===== config.mk =====
export PLATFORM = asap7
export DESIGN_NAME = pll_serial_loader
export DESIGN_NICKNAME = d
export VERILOG_FILES = /design/src/rtl/pll_loader_pkg.sv /design/src/rtl/ff_sync.sv /design/src/rtl/pll_serial_loader.sv
export SDC_FILE = /design/constraint.sdc
export NUM_CORES = 1
export LEC_CHECK = 0
export BUFFER_PORTS_ARGS = -buffer_cell BUFx2_ASAP7_75t_R
export CAP_MARGIN = 5
export CORE_MARGIN = 1
export CORE_UTILIZATION = 30
export CORNER = TC
export CTS_CLUSTER_DIAMETER = 50
export DETAILED_ROUTE_END_ITERATION = 7
export RECOVER_POWER = 50
export SLEW_MARGIN = 20
export SYNTH_ARGS = -nofsm -noshare
export SYNTH_HDL_FRONTEND = slang
export SYNTH_HIERARCHICAL = 1
export SYNTH_MINIMUM_KEEP_SIZE = 0
export SYNTH_SLANG_ARGS = --single-unit

===== constraint.sdc =====
# times in ps, capacitances in fF
create_clock -name clk -period 722 [get_ports clk]
set_input_delay 108.3 -clock clk [delete_from_list [all_inputs] [get_ports clk]]
set_output_delay 108.3 -clock clk [all_outputs]
set_load 0.5 [all_outputs]

===== src/rtl/pll_loader_pkg.sv =====
// Shared types and defaults for the PLL serial loader: FSM encoding,
// default parameter values and a width helper.
package pll_loader_pkg;

  typedef enum logic [1:0] {
    ST_IDLE   = 2'd0,
    ST_SHIFT  = 2'd1,
    ST_LATCH  = 2'd2,
    ST_ACTIVE = 2'd3
  } state_t;

  localparam int DEF_NUM_REGS = 10;
  localparam int DEF_REG_W    = 32;
  localparam int DEF_DIV      = 1;
  localparam int DEF_LE_HOLD  = 2;

  // Index width that stays at least one bit for single-entry ranges.
  function automatic int width_of(input int n);
    return (n > 1) ? $clog2(n) : 1;
  endfunction

endpackage


===== src/rtl/ff_sync.sv =====
// Multi-stage flop synchroniser for asynchronous inputs, synchronous
// active-low reset clears every stage.
module ff_sync #(
  parameter int WIDTH  = 1,
  parameter int STAGES = 2
) (
  input  logic             clk,
  input  logic             srst_n,
  input  logic [WIDTH-1:0] d,
  output logic [WIDTH-1:0] q
);

  logic [WIDTH-1:0] stage_q [STAGES];
  logic [WIDTH-1:0] stage_d [STAGES];

  always_comb begin
    stage_d[0] = d;
    for (int i = 1; i < STAGES; i++) begin
      stage_d[i] = stage_q[i-1];
    end
  end

  always_ff @(posedge clk) begin
    if (!srst_n) begin
      for (int i = 0; i < STAGES; i++) begin
        stage_q[i] <= '0;
      end
    end else begin
      stage_q <= stage_d;
    end
  end

  assign q = stage_q[STAGES-1];

endmodule


===== src/rtl/pll_serial_loader.sv =====
// Serial programmer for a PLL synthesiser: shifts NUM_REGS words MSB first,
// highest index first. Define PLL_SERIAL_LOADER_RAMP_DET_EN for ramp detection.
module pll_serial_loader
  import pll_loader_pkg::*;
#(
  parameter int NUM_REGS = DEF_NUM_REGS,
  parameter int REG_W    = DEF_REG_W,
  parameter int DIV      = DEF_DIV,
  parameter int LE_HOLD  = DEF_LE_HOLD
) (
  input  logic                          clk,
  input  logic                          srst_n,
  input  logic                          reg_wr,
  input  logic [width_of(NUM_REGS)-1:0] reg_addr,
  input  logic [REG_W-1:0]              reg_wdata,
  input  logic                          start,
  input  logic                          abort,
  input  logic                          muxout,
  output logic                          busy,
  output logic                          done,
  output logic                          active,
  output logic                          sclk,
  output logic                          sdata,
  output logic                          le,
  output logic                          ce,
  output logic                          ramp_start
);

  localparam int ADDR_W = width_of(NUM_REGS);
  localparam int BIT_W  = width_of(REG_W);
  localparam int CNT_W  = width_of((DIV > LE_HOLD) ? DIV : LE_HOLD);

  localparam logic [ADDR_W-1:0] LAST_WORD = ADDR_W'(NUM_REGS - 1);
  localparam logic [BIT_W-1:0]  LAST_BIT  = BIT_W'(REG_W - 1);
  localparam logic [CNT_W-1:0]  DIV_END   = CNT_W'(DIV - 1);
  localparam logic [CNT_W-1:0]  HOLD_END  = CNT_W'(LE_HOLD - 1);

  state_t            state_q, state_d;
  logic [ADDR_W-1:0] word_idx_q, word_idx_d;
  logic [BIT_W-1:0]  bit_idx_q, bit_idx_d;
  logic [CNT_W-1:0]  cnt_q, cnt_d;
  logic              sclk_q, sclk_d;
  logic              done_q, done_d;
  logic              ce_q, ce_d;

  // Register file has no reset so contents survive srst_n.
  logic [REG_W-1:0] regs_q [NUM_REGS];
  logic [REG_W-1:0] regs_d [NUM_REGS];

  always_comb begin
    regs_d = regs_q;
    if (reg_wr && !busy && (int'(reg_addr) < NUM_REGS)) begin
      regs_d[reg_addr] = reg_wdata;
    end
  end

  always_ff @(posedge clk) begin
    regs_q <= regs_d;
  end

  always_comb begin
    state_d    = state_q;
    word_idx_d = word_idx_q;
    bit_idx_d  = bit_idx_q;
    cnt_d      = cnt_q;
    sclk_d     = sclk_q;
    done_d     = 1'b0;
    ce_d       = 1'b1;
    case (state_q)
      ST_IDLE, ST_ACTIVE: begin
        if (start) begin
          state_d    = ST_SHIFT;
          word_idx_d = LAST_WORD;
          bit_idx_d  = LAST_BIT;
          cnt_d      = '0;
          sclk_d     = 1'b0;
        end
      end
      ST_SHIFT: begin
        // Each bit: DIV cycles low (data may move), then DIV cycles high.
        if (cnt_q == DIV_END) begin
          cnt_d = '0;
          if (!sclk_q) begin
            sclk_d = 1'b1;
          end else begin
            sclk_d = 1'b0;
            if (bit_idx_q == '0) begin
              state_d = ST_LATCH;
            end else begin
              bit_idx_d = bit_idx_q - BIT_W'(1);
            end
          end
        end else begin
          cnt_d = cnt_q + CNT_W'(1);
        end
      end
      ST_LATCH: begin
        if (cnt_q == HOLD_END) begin
          cnt_d = '0;
          if (word_idx_q == '0) begin
            state_d = ST_ACTIVE;
            done_d  = 1'b1;
          end else begin
            state_d    = ST_SHIFT;
            word_idx_d = word_idx_q - ADDR_W'(1);
            bit_idx_d  = LAST_BIT;
          end
        end else begin
          cnt_d = cnt_q + CNT_W'(1);
        end
      end
      default: state_d = ST_IDLE;
    endcase
    if (abort) begin
      state_d = ST_IDLE;
      sclk_d  = 1'b0;
      done_d  = 1'b0;
    end
  end

  always_ff @(posedge clk) begin
    if (!srst_n) begin
      state_q    <= ST_IDLE;
      word_idx_q <= '0;
      bit_idx_q  <= '0;
      cnt_q      <= '0;
      sclk_q     <= 1'b0;
      done_q     <= 1'b0;
      ce_q       <= 1'b0;
    end else begin
      state_q    <= state_d;
      word_idx_q <= word_idx_d;
      bit_idx_q  <= bit_idx_d;
      cnt_q      <= cnt_d;
      sclk_q     <= sclk_d;
      done_q     <= done_d;
      ce_q       <= ce_d;
    end
  end

  assign busy   = (state_q == ST_SHIFT) || (state_q == ST_LATCH);
  assign active = (state_q == ST_ACTIVE);
  assign done   = done_q;
  assign ce     = ce_q;
  assign le     = (state_q != ST_SHIFT);
  assign sclk   = (state_q == ST_SHIFT) && sclk_q;
  assign sdata  = (state_q == ST_SHIFT) ? regs_q[word_idx_q][bit_idx_q] : 1'b0;

`ifdef PLL_SERIAL_LOADER_RAMP_DET_EN
  logic mux_s;
  logic mux_prev_q, mux_prev_d;
  logic ramp_q, ramp_d;

  ff_sync #(.WIDTH(1), .STAGES(2)) u_mux_sync (
    .clk    (clk),
    .srst_n (srst_n),
    .d      (muxout),
    .q      (mux_s)
  );

  always_comb begin
    mux_prev_d = mux_s;
    ramp_d     = active && mux_prev_q && !mux_s;
  end

  always_ff @(posedge clk) begin
    if (!srst_n) begin
      mux_prev_q <= 1'b0;
      ramp_q     <= 1'b0;
    end else begin
      mux_prev_q <= mux_prev_d;
      ramp_q     <= ramp_d;
    end
  end

  assign ramp_start = ramp_q;
`else
  logic unused_muxout;
  assign unused_muxout = muxout;
  assign ramp_start    = 1'b0;
`endif

endmodule


### After elaboration in Yosys (flattened, before gate mapping)

Index checks and enable logic that the tools add are counted.

* flip-flop bits (word level): 335
* bits in latches: 0
* bits in writable memories: 0
* ROM bits: 0
* input port bits: 42
* output and inout port bits: 8
* word-level logic and storage cells: 95
* memories: 0

* add/subtract/negate cells: 3
* multiply operators: 0
* div/mod/pow operators: 0
* order comparisons: 5
* eq/ne operators: 11
* shift operators: 0
* mux-type cells: 36
* bitwise logic cells: 5
* reductions and logical operators: 18

Operators by type and width (number)
* 320-bit bitwise mux: 1
* 32-bit binary-select mux with 4-bit select: 1
* 32-bit demux with 4-bit select: 1
* 32-bit 2-to-1 mux: 3
* 5-bit 2-to-1 mux: 6
* 5-bit one-hot mux with 3 select lines: 1
* 2-bit inequality test, second input constant: 7
* 2-bit 2-to-1 mux: 6
* 4-bit 2-to-1 mux: 3
* 5-bit greater-or-equal comparator, second input constant: 2
* 4-bit NOT with 5-bit output: 2
* 1-bit 2-to-1 mux: 9
* 4-bit one-hot mux with 2 select lines: 1
* 5-bit by 6-bit less-than comparator with 1-bit output, second input constant: 1
* 2-bit one-hot mux with 3 select lines: 1
* 6-bit AND reduction: 1
* 1-bit binary-select mux with 5-bit select: 1
* 5-bit zero test: 1
* 5-bit by 1-bit less-than comparator with 1-bit output, second input constant: 1
* 5-bit AND reduction: 1
* 5-bit by 1-bit subtractor with 5-bit output, second input constant: 1
* 2-bit == test, second input constant: 2
* 1-bit logical AND: 4
* 4-bit zero test: 1
* other kinds (16): 20

### Logic depth before layout (Yosys ltp)

Gate-level depths: netlist of the first run.

* word-level depth: 7
* mapped depth: 11
* mapped depth without buffers: 8

### Worst setup path after synthesis of the first run

No wires, ideal clock.

* path type: flip-flop to output port
* from: register bit_idx_q[0]
* to: output port sdata
* arrival: 323.8 ps
* required time: 613.7 ps
* path slack: 289.9 ps
* cell stages (with the launch flop): 9
* buffers on the path: 1
* cells stage by stage: DFFHQNx1 INVx1 AND2x2 BUFx2 AO33x2 OA211x2 OR4x1 OA211x2 OA33x2

* word-level cells in the longest chain between the ends: 3

RTL lines
* start, declared: RTL line pll_serial_loader.sv:40 `logic [BIT_W-1:0] bit_idx_q, bit_idx_d;`
* start signal, assigned: RTL line pll_serial_loader.sv:133 `bit_idx_q <= bit_idx_d;`
* 1-bit binary-select mux with 5-bit select: RTL line pll_serial_loader.sv:147 `assign sdata = (state_q == ST_SHIFT) ? regs_q[word_idx_q][bit_idx_q] : 1'b0;`
* 1-bit 2-to-1 mux (implied by the code): RTL line pll_serial_loader.sv:147
* 1-bit 2-to-1 mux: RTL line pll_serial_loader.sv:147
* end, declared: RTL line pll_serial_loader.sv:23 `output logic sdata,`

No other way between the ends. The select of a mux whose other input is x is not followed.

### Worst setup path after layout of the first run

* from: register word_idx_q[0]
* to: output port sdata

* word-level cells in the longest chain between the ends: 7

RTL lines
* start, declared: RTL line pll_serial_loader.sv:39 `logic [ADDR_W-1:0] word_idx_q, word_idx_d;`
* start signal, assigned: RTL line pll_serial_loader.sv:132 `word_idx_q <= word_idx_d;`
* 4-bit NOT with 5-bit output (implied by the code): RTL line pll_serial_loader.sv:147
* 32-bit binary-select mux with 4-bit select: RTL line pll_serial_loader.sv:147
* 32-bit 2-to-1 mux (implied by the code) (2 in a row): RTL line pll_serial_loader.sv:147
* 1-bit binary-select mux with 5-bit select: RTL line pll_serial_loader.sv:147
* 1-bit 2-to-1 mux (implied by the code): RTL line pll_serial_loader.sv:147
* 1-bit 2-to-1 mux: RTL line pll_serial_loader.sv:147

No other way between the ends. The select of a mux whose other input is x is not followed.

==> flow_metrics.env, run 1 <==
export IMPL_cts_sinks=335
export IMPL_synth_simple_gate_area_share_pct=23.49
export IMPL_core_area_um2=759.9
export IMPL_synth_compound_area_share_pct=25.64
export IMPL_r2r_end="regs_q[271]"
export IMPL_required_ps=614
export IMPL_fin_nets=1783
export IMPL_grt_util_m3_pct=12.79
export IMPL_place_ws_ps=166.1
export IMPL_setup_viol=0
export IMPL_cts_tree="built"
export IMPL_r2r_cells=9
export IMPL_initial_core_util_pct=30.17
export IMPL_numCtsBuffers=19
export IMPL_ios=50
export IMPL_grt_max_degree=136
export IMPL_grt_busiest_layer="M2"
export IMPL_synth_avg_cell_area_um2=0.1262
export IMPL_wl_mm=5.050
export IMPL_die_area_um2=878.7
export IMPL_synth_nets=1858
export IMPL_violations="max-slew violations"
export IMPL_diodes=0
export IMPL_min_period_ps=671.4
export IMPL_finalHoldViolations=0
export IMPL_grt_use_total_pct=6.690
export IMPL_cap_violations=0
export IMPL_ant_nets=0
export IMPL_die_w_um=29.64
export IMPL_use_m4_pct=1.358
export IMPL_async_flop_share_pct=0
export IMPL_cts_root_buf="BUFx8"
export IMPL_worstHoldPathType="in -> reg"
export IMPL_grt_setup_unrepaired="no"
export IMPL_ys_warn_count=32
export IMPL_power_w=0.001795
export IMPL_port_buffers=47
export IMPL_postCtsHoldBufs=0
export IMPL_gp_congestion=0.5478
export IMPL_vias=15210
export IMPL_grt_use_m2_pct=17.28
export IMPL_critical_path_class="reg -> out"
export IMPL_synth_cell_types=36
export IMPL_ys_top_cells_by_area="DFFHQNx1 (43%), AO21x1 (14%), NOR2x1 (12%), NAND2x1 (5.4%), OA211x2 (5.1%)"
export IMPL_synth_commonest_cells="AO21x1 (362), DFFHQNx1 (335), NOR2x1 (327)"
export IMPL_reg2reg_from="state_q[0]"
export IMPL_p_per_area_mw_per_mm2=7570
export IMPL_post_cts_setup_buffers=0
export IMPL_start_kind="flop"
export IMPL_status="finished with violations"
export IMPL_path_max_fanout=135
export IMPL_synth_xor_area_share_pct=0.06996
export IMPL_placed_area_um2=229.4
export IMPL_first_global_vias=13620
export IMPL_fmax_ghz=1.489
export IMPL_skew_ps=6.816
export IMPL_hold_depth=1
export IMPL_yosysMostFrequentCell="AO21x1"
export IMPL_ir_drop_uv=2307
export IMPL_clock_path_buffers=3
export IMPL_synth_adder_area_share_pct=0.05724
export IMPL_finish_utilization_pct=31.20
export IMPL_grt_overflow=0
export IMPL_layout_drive_gt1_share_pct=18.88
export IMPL_ys_ff_latch=335
export IMPL_setup_tns_ps=0
export IMPL_area_growth_pct=3.422
export IMPL_synth_area_leader_cell="DFFHQNx1"
export IMPL_rrSetupSlack_ps=143
export IMPL_hold_path_startpoint="srst_n"
export IMPL_dp_hpwl_mm=2.850
export IMPL_grt_pass1_wl_mm=7.582
export IMPL_slew_headroom_pct=-10.09
export IMPL_arrival_ps=563
export IMPL_die_h_um=29.64
export IMPL_clkLatencyLatePin_ps=90
export IMPL_design_area_um2=237.1
export IMPL_synth_seq_area_share_pct=42.61
export IMPL_syn_area_um2=229.2
export IMPL_worst_pin_slew_ps=352.3
export IMPL_synth_comb_area_leader="compound AO/OA/AOI/OAI gates"
export IMPL_ctsResizeCount=0
export IMPL_endpoint_kind="output port"
export IMPL_rows=102
export IMPL_leakage_nw=185.8
export IMPL_hold_path_end="ce"
export IMPL_min_period_over_period_pct=92.99
export IMPL_netlist_area_leader_share_pct=42.61
export IMPL_route_detailed_drc=0
export IMPL_htreeDepth=1
export IMPL_drtIter0Drc=386
export IMPL_path_clk_slew_ps=17
export IMPL_syn_inst=1816
export IMPL_first_pass_iters=4
export IMPL_ys_flop_type="DFFHQNx1"
export IMPL_maxSlewViolCount=260
export IMPL_avgRoutedWirePerCell_um=2.514
export IMPL_viasPerCell=7.570
export IMPL_setup_slack_ps=50.59
cell families (layout without fill, tap and decap cells):
family | after synthesis | count (layout)
and+or+nand+nor | 611 | 611
AOI/OAI and AO/OA | 590 | 590
DFF | 335 | 335
buffers and inverters | 277 | 214
adders and majority gates | 1 | 1
other | 1 | 1
xor gates and xnor gates | 1 | 1
through the flow:
| step | cells | hold WS (ps) |
|---|---|---|
| final | 2009 | 36.59 |
| after detailed placement | 1976 | 70.13 |
| after floorplan | 1816 | 68.21 |
| after CTS | 2009 | 31.89 |
| after global placement | 1976 | 70.33 |
| after global routing | 2009 | 31.40 |
power by group:
group / internal [W] / switching (W)
combinational: 0.000272 / 0.000183
sequential: 0.000803 / 0.000119
clock: 0.000220 / 0.000197
state kept, by name, indices dropped and copies added (netlist names):
| signal | flops |
|---|---|
| ce | 1 |
| word_idx_q | 4 |
| bit_idx_q | 5 |
| sclk_q | 1 |
| state_q | 2 |
| done | 1 |
| regs_q | 320 |
| cnt_q | 1 |
routing by layer:
metal | routed length, µm | part of all wire (%)
M5 | 127 | 2.5
M6 | 0 | 0
M2 | 2248 | 45
M4 | 413 | 8.2
M7 | 0 | 0
M3 | 2261 | 45
worst max-delay path by stage:
stage                  startpoint     to
floorplan            bit_idx_q[0]  sdata
finish              word_idx_q[0]  sdata
global route        word_idx_q[0]  sdata
detailed placement  word_idx_q[0]  sdata
global placement    word_idx_q[0]  sdata
CTS                 word_idx_q[0]  sdata
area by class of cell:
| class | count | area, µm² |
|---|---|---|
| Clock buffer | 27 | 7.363 |
| Clock inverter | 6 | 0.6269 |
| Fill cell | 3343 | 522.9 |
| Inverter | 112 | 5.001 |
| Multi-Input combinational cell | 1203 | 112.8 |
| Sequential cell | 335 | 97.74 |
| Tap cell | 256 | 7.465 |
| Tie cell | 1 | 0.04374 |
| Timing Repair Buffer | 69 | 5.992 |
cells in the final DEF, fill, tap and decap left out, types with 2 or more instances in the layout:
master    count
AND3x1       23
INVx6         2
OA21x2       36
AOI21x1       8
NAND2x1     142
OA211x2     101
BUFx2        52
BUFx6f        6
DFFHQNx3      2
OR4x1         6
AO32x1        8
OAI21x1      40
AND2x2       29
INVx3         3
AO221x1      14
BUFx24        2
OAI22x1       2
AO33x2       11
BUFx4f        3
BUFx10        5
OR5x1         2
OR3x1        28
INVx1       109
NOR2x1      327
BUFx16f      16
OR2x2        42
DFFHQNx1    333
BUFx8         3
OA33x2        2
AND4x1       11
AO22x1        5
INVx5         2
AO21x1      362
BUFx3         9
critical path: stages, from the launching register on:
cell and delay (ps):
DFFHQNx3 78, BUFx10 47, AND2x2 68, OA211x2 47
OA21x2 25, OR4x1 42, AO221x1 34, AND4x1 21
OA33x2 44, BUFx2 22
(Power assumes the default switching activity.)
==> run 2, diff against run 1 <==
Settings changed: REMOVE_ABC_BUFFERS set to 1.
==> flow_metrics.env, run 2 (synthesis gave the netlist of run 1 again) <==
export IMPL_status="finished with violations"
export IMPL_violations="max-slew violations"
export IMPL_ctsResizeCount=0
export IMPL_die_area_um2=878.7
export IMPL_worstHoldPathType="in -> reg"
export IMPL_die_w_um=29.64
export IMPL_worst_pin_slew_ps=361.0
export IMPL_avgRoutedWirePerCell_um=2.476
export IMPL_mostFrequentLayoutCells="AO21x1 (362), DFFHQNx1 (333), NOR2x1 (327), NAND2x1 (142), INVx1 (109)"
export IMPL_endpoint_kind="output port"
export IMPL_setup_slack_ps=34.45
export IMPL_critical_path_class="reg -> out"
export IMPL_grt_max_degree=104
export IMPL_initial_core_util_pct=30.17
export IMPL_p_per_area_mw_per_mm2=7464
export IMPL_dr_wl_m3_mm=2.243
export IMPL_port_buffers=47
export IMPL_required_ps=614
export IMPL_vias=15070
export IMPL_fin_nets=1795
export IMPL_dp_hpwl_mm=2.926
export IMPL_wirelength_m2_mm=2.237
export IMPL_wl_m4_um=384
export IMPL_clkLatencyLatePin_ps=90
export IMPL_cap_violations=0
export IMPL_crit_chain="INVx5, BUFx6f, BUFx3, NAND2x1, AO33x2, OA21x2, OR4x1, AO22x1, OA21x2, OA33x2, BUFx2"
export IMPL_arrival_ps=579
export IMPL_largest_register="regs_q"
export IMPL_start_kind="flop"
export IMPL_area_growth_pct=3.721
export IMPL_r2r_cells=11
export IMPL_post_cts_setup_buffers=0
export IMPL_first_pass_iters=4
export IMPL_hold_depth=1
export IMPL_largest_register_ffs=320
export IMPL_cp_slowest_cell="DFFHQNx3"
export IMPL_clock_path_buffers=3
export IMPL_finalHoldViolations=0
export IMPL_layout_drive_gt1_share_pct=19.34
export IMPL_first_global_vias=13660
export IMPL_fmax_ghz=1.454
export IMPL_cts_sinks=335
export IMPL_ios=50
export IMPL_viasPerCell=7.466
export IMPL_postCtsHoldBufs=0
export IMPL_cts_root_buf="BUFx8"
export IMPL_htreeDepth=1
export IMPL_wl_mm=4.999
export IMPL_drtIter0Drc=291
export IMPL_grt_overflow=0
export IMPL_max_stage_delay_ps=100
export IMPL_design_area_um2=237.8
export IMPL_cts_tree="built"
export IMPL_n_fill_cell=3355
export IMPL_setup_viol=0
export IMPL_slew_headroom_pct=-12.81
export IMPL_placed_area_um2=230.1
export IMPL_skew_ps=9.354
export IMPL_path_max_fanout=28
export IMPL_min_period_ps=687.6
export IMPL_min_period_over_period_pct=95.23
export IMPL_grt_use_total_pct=6.615
export IMPL_rows=102
export IMPL_diodes=0
export IMPL_die_h_um=29.64
export IMPL_grt_setup_unrepaired="no"
export IMPL_layout_commonest_cell="AO21x1"
export IMPL_top_regs="regs_q x320, bit_idx_q x5, word_idx_q x4"
export IMPL_leakage_nw=187.5
export IMPL_gp_congestion=0.5406
export IMPL_maxSlewViolCount=195
export IMPL_ant_nets=0
export IMPL_grt_pass1_wl_mm=7.516
export IMPL_place_ws_ps=113.2
export IMPL_ir_drop_uv=2069
export IMPL_power_w=0.001775
export IMPL_crit_path_frequent_cell="OA21x2"
export IMPL_numCtsBuffers=19
export IMPL_core_area_um2=759.9
export IMPL_route_detailed_drc=0
export IMPL_path_clk_slew_ps=17
[run 2: cell types whose count changed in the layout (fill, tap and decap cells not counted), sizes merged]
cell  before  now
INV      118  115
BUF       96  109
[run 2: metrics by stage]
step	std cells	utilization (%)	hold slack, ps	TNS [ps]
2_1_floorplan	1651	-	68.94	-492.9
3_3_place_gp	1983	30.27	70.03	0
3_5_place_dp	1983	30.27	70.15	0
4_1_cts	2014	31.24	37.69	0
5_1_grt	2019	31.29	38.20	0
6_report	2019	31.29	41.67	0
[run 2: final cells by class]
type                            count  area (µm²)  share of cell area [%]
Tap cell                          256       7.465                   3.140
Clock buffer                       28       7.013                   2.949
Timing Repair Buffer               81       7.319                   3.078
Tie cell                            1     0.04374                 0.01840
Multi-Input combinational cell   1203       112.8                   47.46
Clock inverter                      3      0.3353                  0.1410
Sequential cell                   335       97.74                   41.11
Inverter                          112       5.001                   2.103
[run 2: routing by layer]
layer  part of all wire (%)  up-vias  global-route usage (%)
M1                        -     5928                       -
M2                       45     8350                   17.18
M3                       45      724                   12.60
M4                      7.7       71                   1.263
M5                      2.7        0                   1.233
M6                        0        0                       0
M7                        0        -                       0
[run 2: worst max-delay path, delay by kind of cell (launching register included)]
family	cells	cell delay (ps)
compound gates	5	154
buf+inv	4	148
flops	1	100
simple gates	2	53
[run 2: path summary, 6_finish.rpt]
kind / start / endpoint / slack [ps]
hold / removal: srst_n / ce / 42
setup reg to reg: state_q[0] / regs_q[226] / 168
setup / recovery: word_idx_q[0] / sdata / 34
hold reg to reg: regs_q[23] / regs_q[23] / 71
[run 2: report_power, final]
part / switching, W / internal, W
clock: 0.000191 / 0.000204
combinational: 0.000184 / 0.000273
sequential: 0.000119 / 0.000804
==> run 3, diff against run 2 <==
Settings changed: ABC_CLOCK_PERIOD_IN_PS set to 722, GPL_TIMING_DRIVEN set to 0, SKIP_LAST_GASP set to 1.
==> flow_metrics.env, run 3 (synthesis gave the netlist of run 1 again) <==
export IMPL_status="finished clean"
export IMPL_ios=50
export IMPL_layout_commonest_cell="AO21x1"
export IMPL_mostFrequentLayoutCells="AO21x1 (362), DFFHQNx1 (331), NOR2x1 (327), NAND2x1 (142), INVx1 (108)"
export IMPL_placed_area_um2=238.4
export IMPL_gp_congestion=0.5366
export IMPL_fin_nets=1834
export IMPL_top_regs="regs_q x320, bit_idx_q x5, word_idx_q x4"
export IMPL_setup_slack_ps=20.85
export IMPL_ir_drop_uv=2406
export IMPL_area_growth_pct=6.691
export IMPL_skew_ps=7.355
export IMPL_wirelength_m2_mm=2.234
export IMPL_vias=15200
export IMPL_grt_pass1_wl_mm=7.503
export IMPL_min_period_ps=701.1
export IMPL_setup_viol=0
export IMPL_design_area_um2=244.6
export IMPL_finalHoldViolations=0
export IMPL_die_h_um=29.64
export IMPL_hold_path_end="ce"
export IMPL_cts_sinks=335
export IMPL_worstHoldPathType="in -> reg"
export IMPL_worst_pin_slew_ps=139.7
export IMPL_dp_hpwl_mm=3.277
export IMPL_core_area_um2=759.9
export IMPL_initial_core_util_pct=30.17
export IMPL_power_w=0.001784
export IMPL_grt_max_degree=101
export IMPL_hold_slack_ps=41.21
export IMPL_largest_register_ffs=320
export IMPL_endpoint_kind="output port"
export IMPL_reg2reg_from="state_q[0]"
export IMPL_grt_setup_unrepaired="no"
export IMPL_cap_violations=0
export IMPL_die_w_um=29.64
export IMPL_cts_tree="built"
export IMPL_ant_nets=0
export IMPL_path_max_fanout=50
export IMPL_avgRoutedWirePerCell_um=2.435
export IMPL_hold_depth=1
export IMPL_p_per_area_mw_per_mm2=7294
export IMPL_drtIter0Drc=339
export IMPL_critical_path_class="reg -> out"
export IMPL_largest_register="regs_q"
export IMPL_grt_overflow=0
export IMPL_wl_m4_um=443
export IMPL_htreeDepth=1
export IMPL_n_fill_cell=3382
export IMPL_min_period_over_period_pct=97.11
export IMPL_dr_wl_m3_mm=2.214
export IMPL_rrSetupSlack_ps=214
export IMPL_hold_path_startpoint="srst_n"
export IMPL_numCtsBuffers=18
export IMPL_slew_headroom_pct=56.33
export IMPL_wl_mm=5.014
export IMPL_leakage_nw=203.4
export IMPL_viasPerCell=7.383
export IMPL_diodes=0
export IMPL_port_buffers=47
export IMPL_grt_use_total_pct=6.583
export IMPL_layout_drive_gt1_share_pct=21.30
export IMPL_r2r_end="regs_q[42]"
export IMPL_clock_path_buffers=3
export IMPL_place_ws_ps=-20.75
export IMPL_required_ps=614
export IMPL_arrival_ps=593
export IMPL_cts_root_buf="BUFx8"
export IMPL_first_global_vias=13550
export IMPL_path_clk_slew_ps=17
export IMPL_route_detailed_drc=0
export IMPL_finish_utilization_pct=32.18
export IMPL_fmax_ghz=1.426
export IMPL_rows=102
export IMPL_r2r_cells=11
export IMPL_start_kind="flop"
export IMPL_first_pass_iters=4
export IMPL_clkLatencyLatePin_ps=89
export IMPL_maxSlewViolCount=0
export IMPL_die_area_um2=878.7
run 3: how the worst max path moves through the flow:
stage / startpoint / to / slack [ps] / cells past startpoint
after floorplan: word_idx_q[1] / sdata / -385 / 8
after global placement: word_idx_q[1] / sdata / -761 / 9
after detailed placement: bit_idx_q[0] / sdata / -21 / 9
after CTS: word_idx_q[0] / sdata / 8 / 12
after global routing: word_idx_q[0] / sdata / 2 / 13
final: word_idx_q[0] / sdata / 21 / 13
run 3: cell type report:
type / instances / area, µm² / area share, %
multi-input cells: 1203 / 113.0 / 46.19
flip-flops and latches: 335 / 97.79 / 39.98
repair buffers: 120 / 13.34 / 5.455
well taps: 256 / 7.465 / 3.052
clock buffers: 28 / 7.159 / 2.927
inverters: 112 / 5.482 / 2.241
clock inverters: 3 / 0.2187 / 0.08942
repair inverters: 1 / 0.1166 / 0.04769
tie cells: 1 / 0.04374 / 0.01788
run 3: report_power, final:
part / switching, W / internal, W
clock network: 0.000189 / 0.000208
logic: 0.000183 / 0.000278
registers: 0.000122 / 0.000803
run 3: worst max-delay path, stage by stage, from the launching register on:
cell and delay, ps:
DFFHQNx3 70, BUFx12f 26, BUFx12f 23, BUFx16f 30, CKINVDCx20 14, AND2x4 41, BUFx2 25, OA211x2 37
OR3x1 30, AO32x1 35, OR5x1 50, AND3x1 20, OA33x2 41, BUFx2 23
run 3: what timing repair did:
item	in CTS	in global routing
pin swaps	0	1
endpoints found under the setup margin	1	1
setup buffers	2	5
gates cloned	0	2
resized for setup	10	9
hold buffers	0	0
run 3: metal layers:
| metal | global-route usage [%] | share of wire [%] |
|---|---|---|
| M3 | 12.33 | 44 |
| M7 | 0 | 0 |
| M5 | 1.193 | 2.4 |
| M2 | 17.12 | 45 |
| M4 | 1.549 | 8.8 |
| M6 | 0 | 0 |
run 3: through the flow:
step,TNS (ps),std cells
after global placement,-2825,1954
after global routing,0,2059
final,0,2059
after detailed placement,-20.75,2019
after floorplan,-492.9,1651
after CTS,0,2052
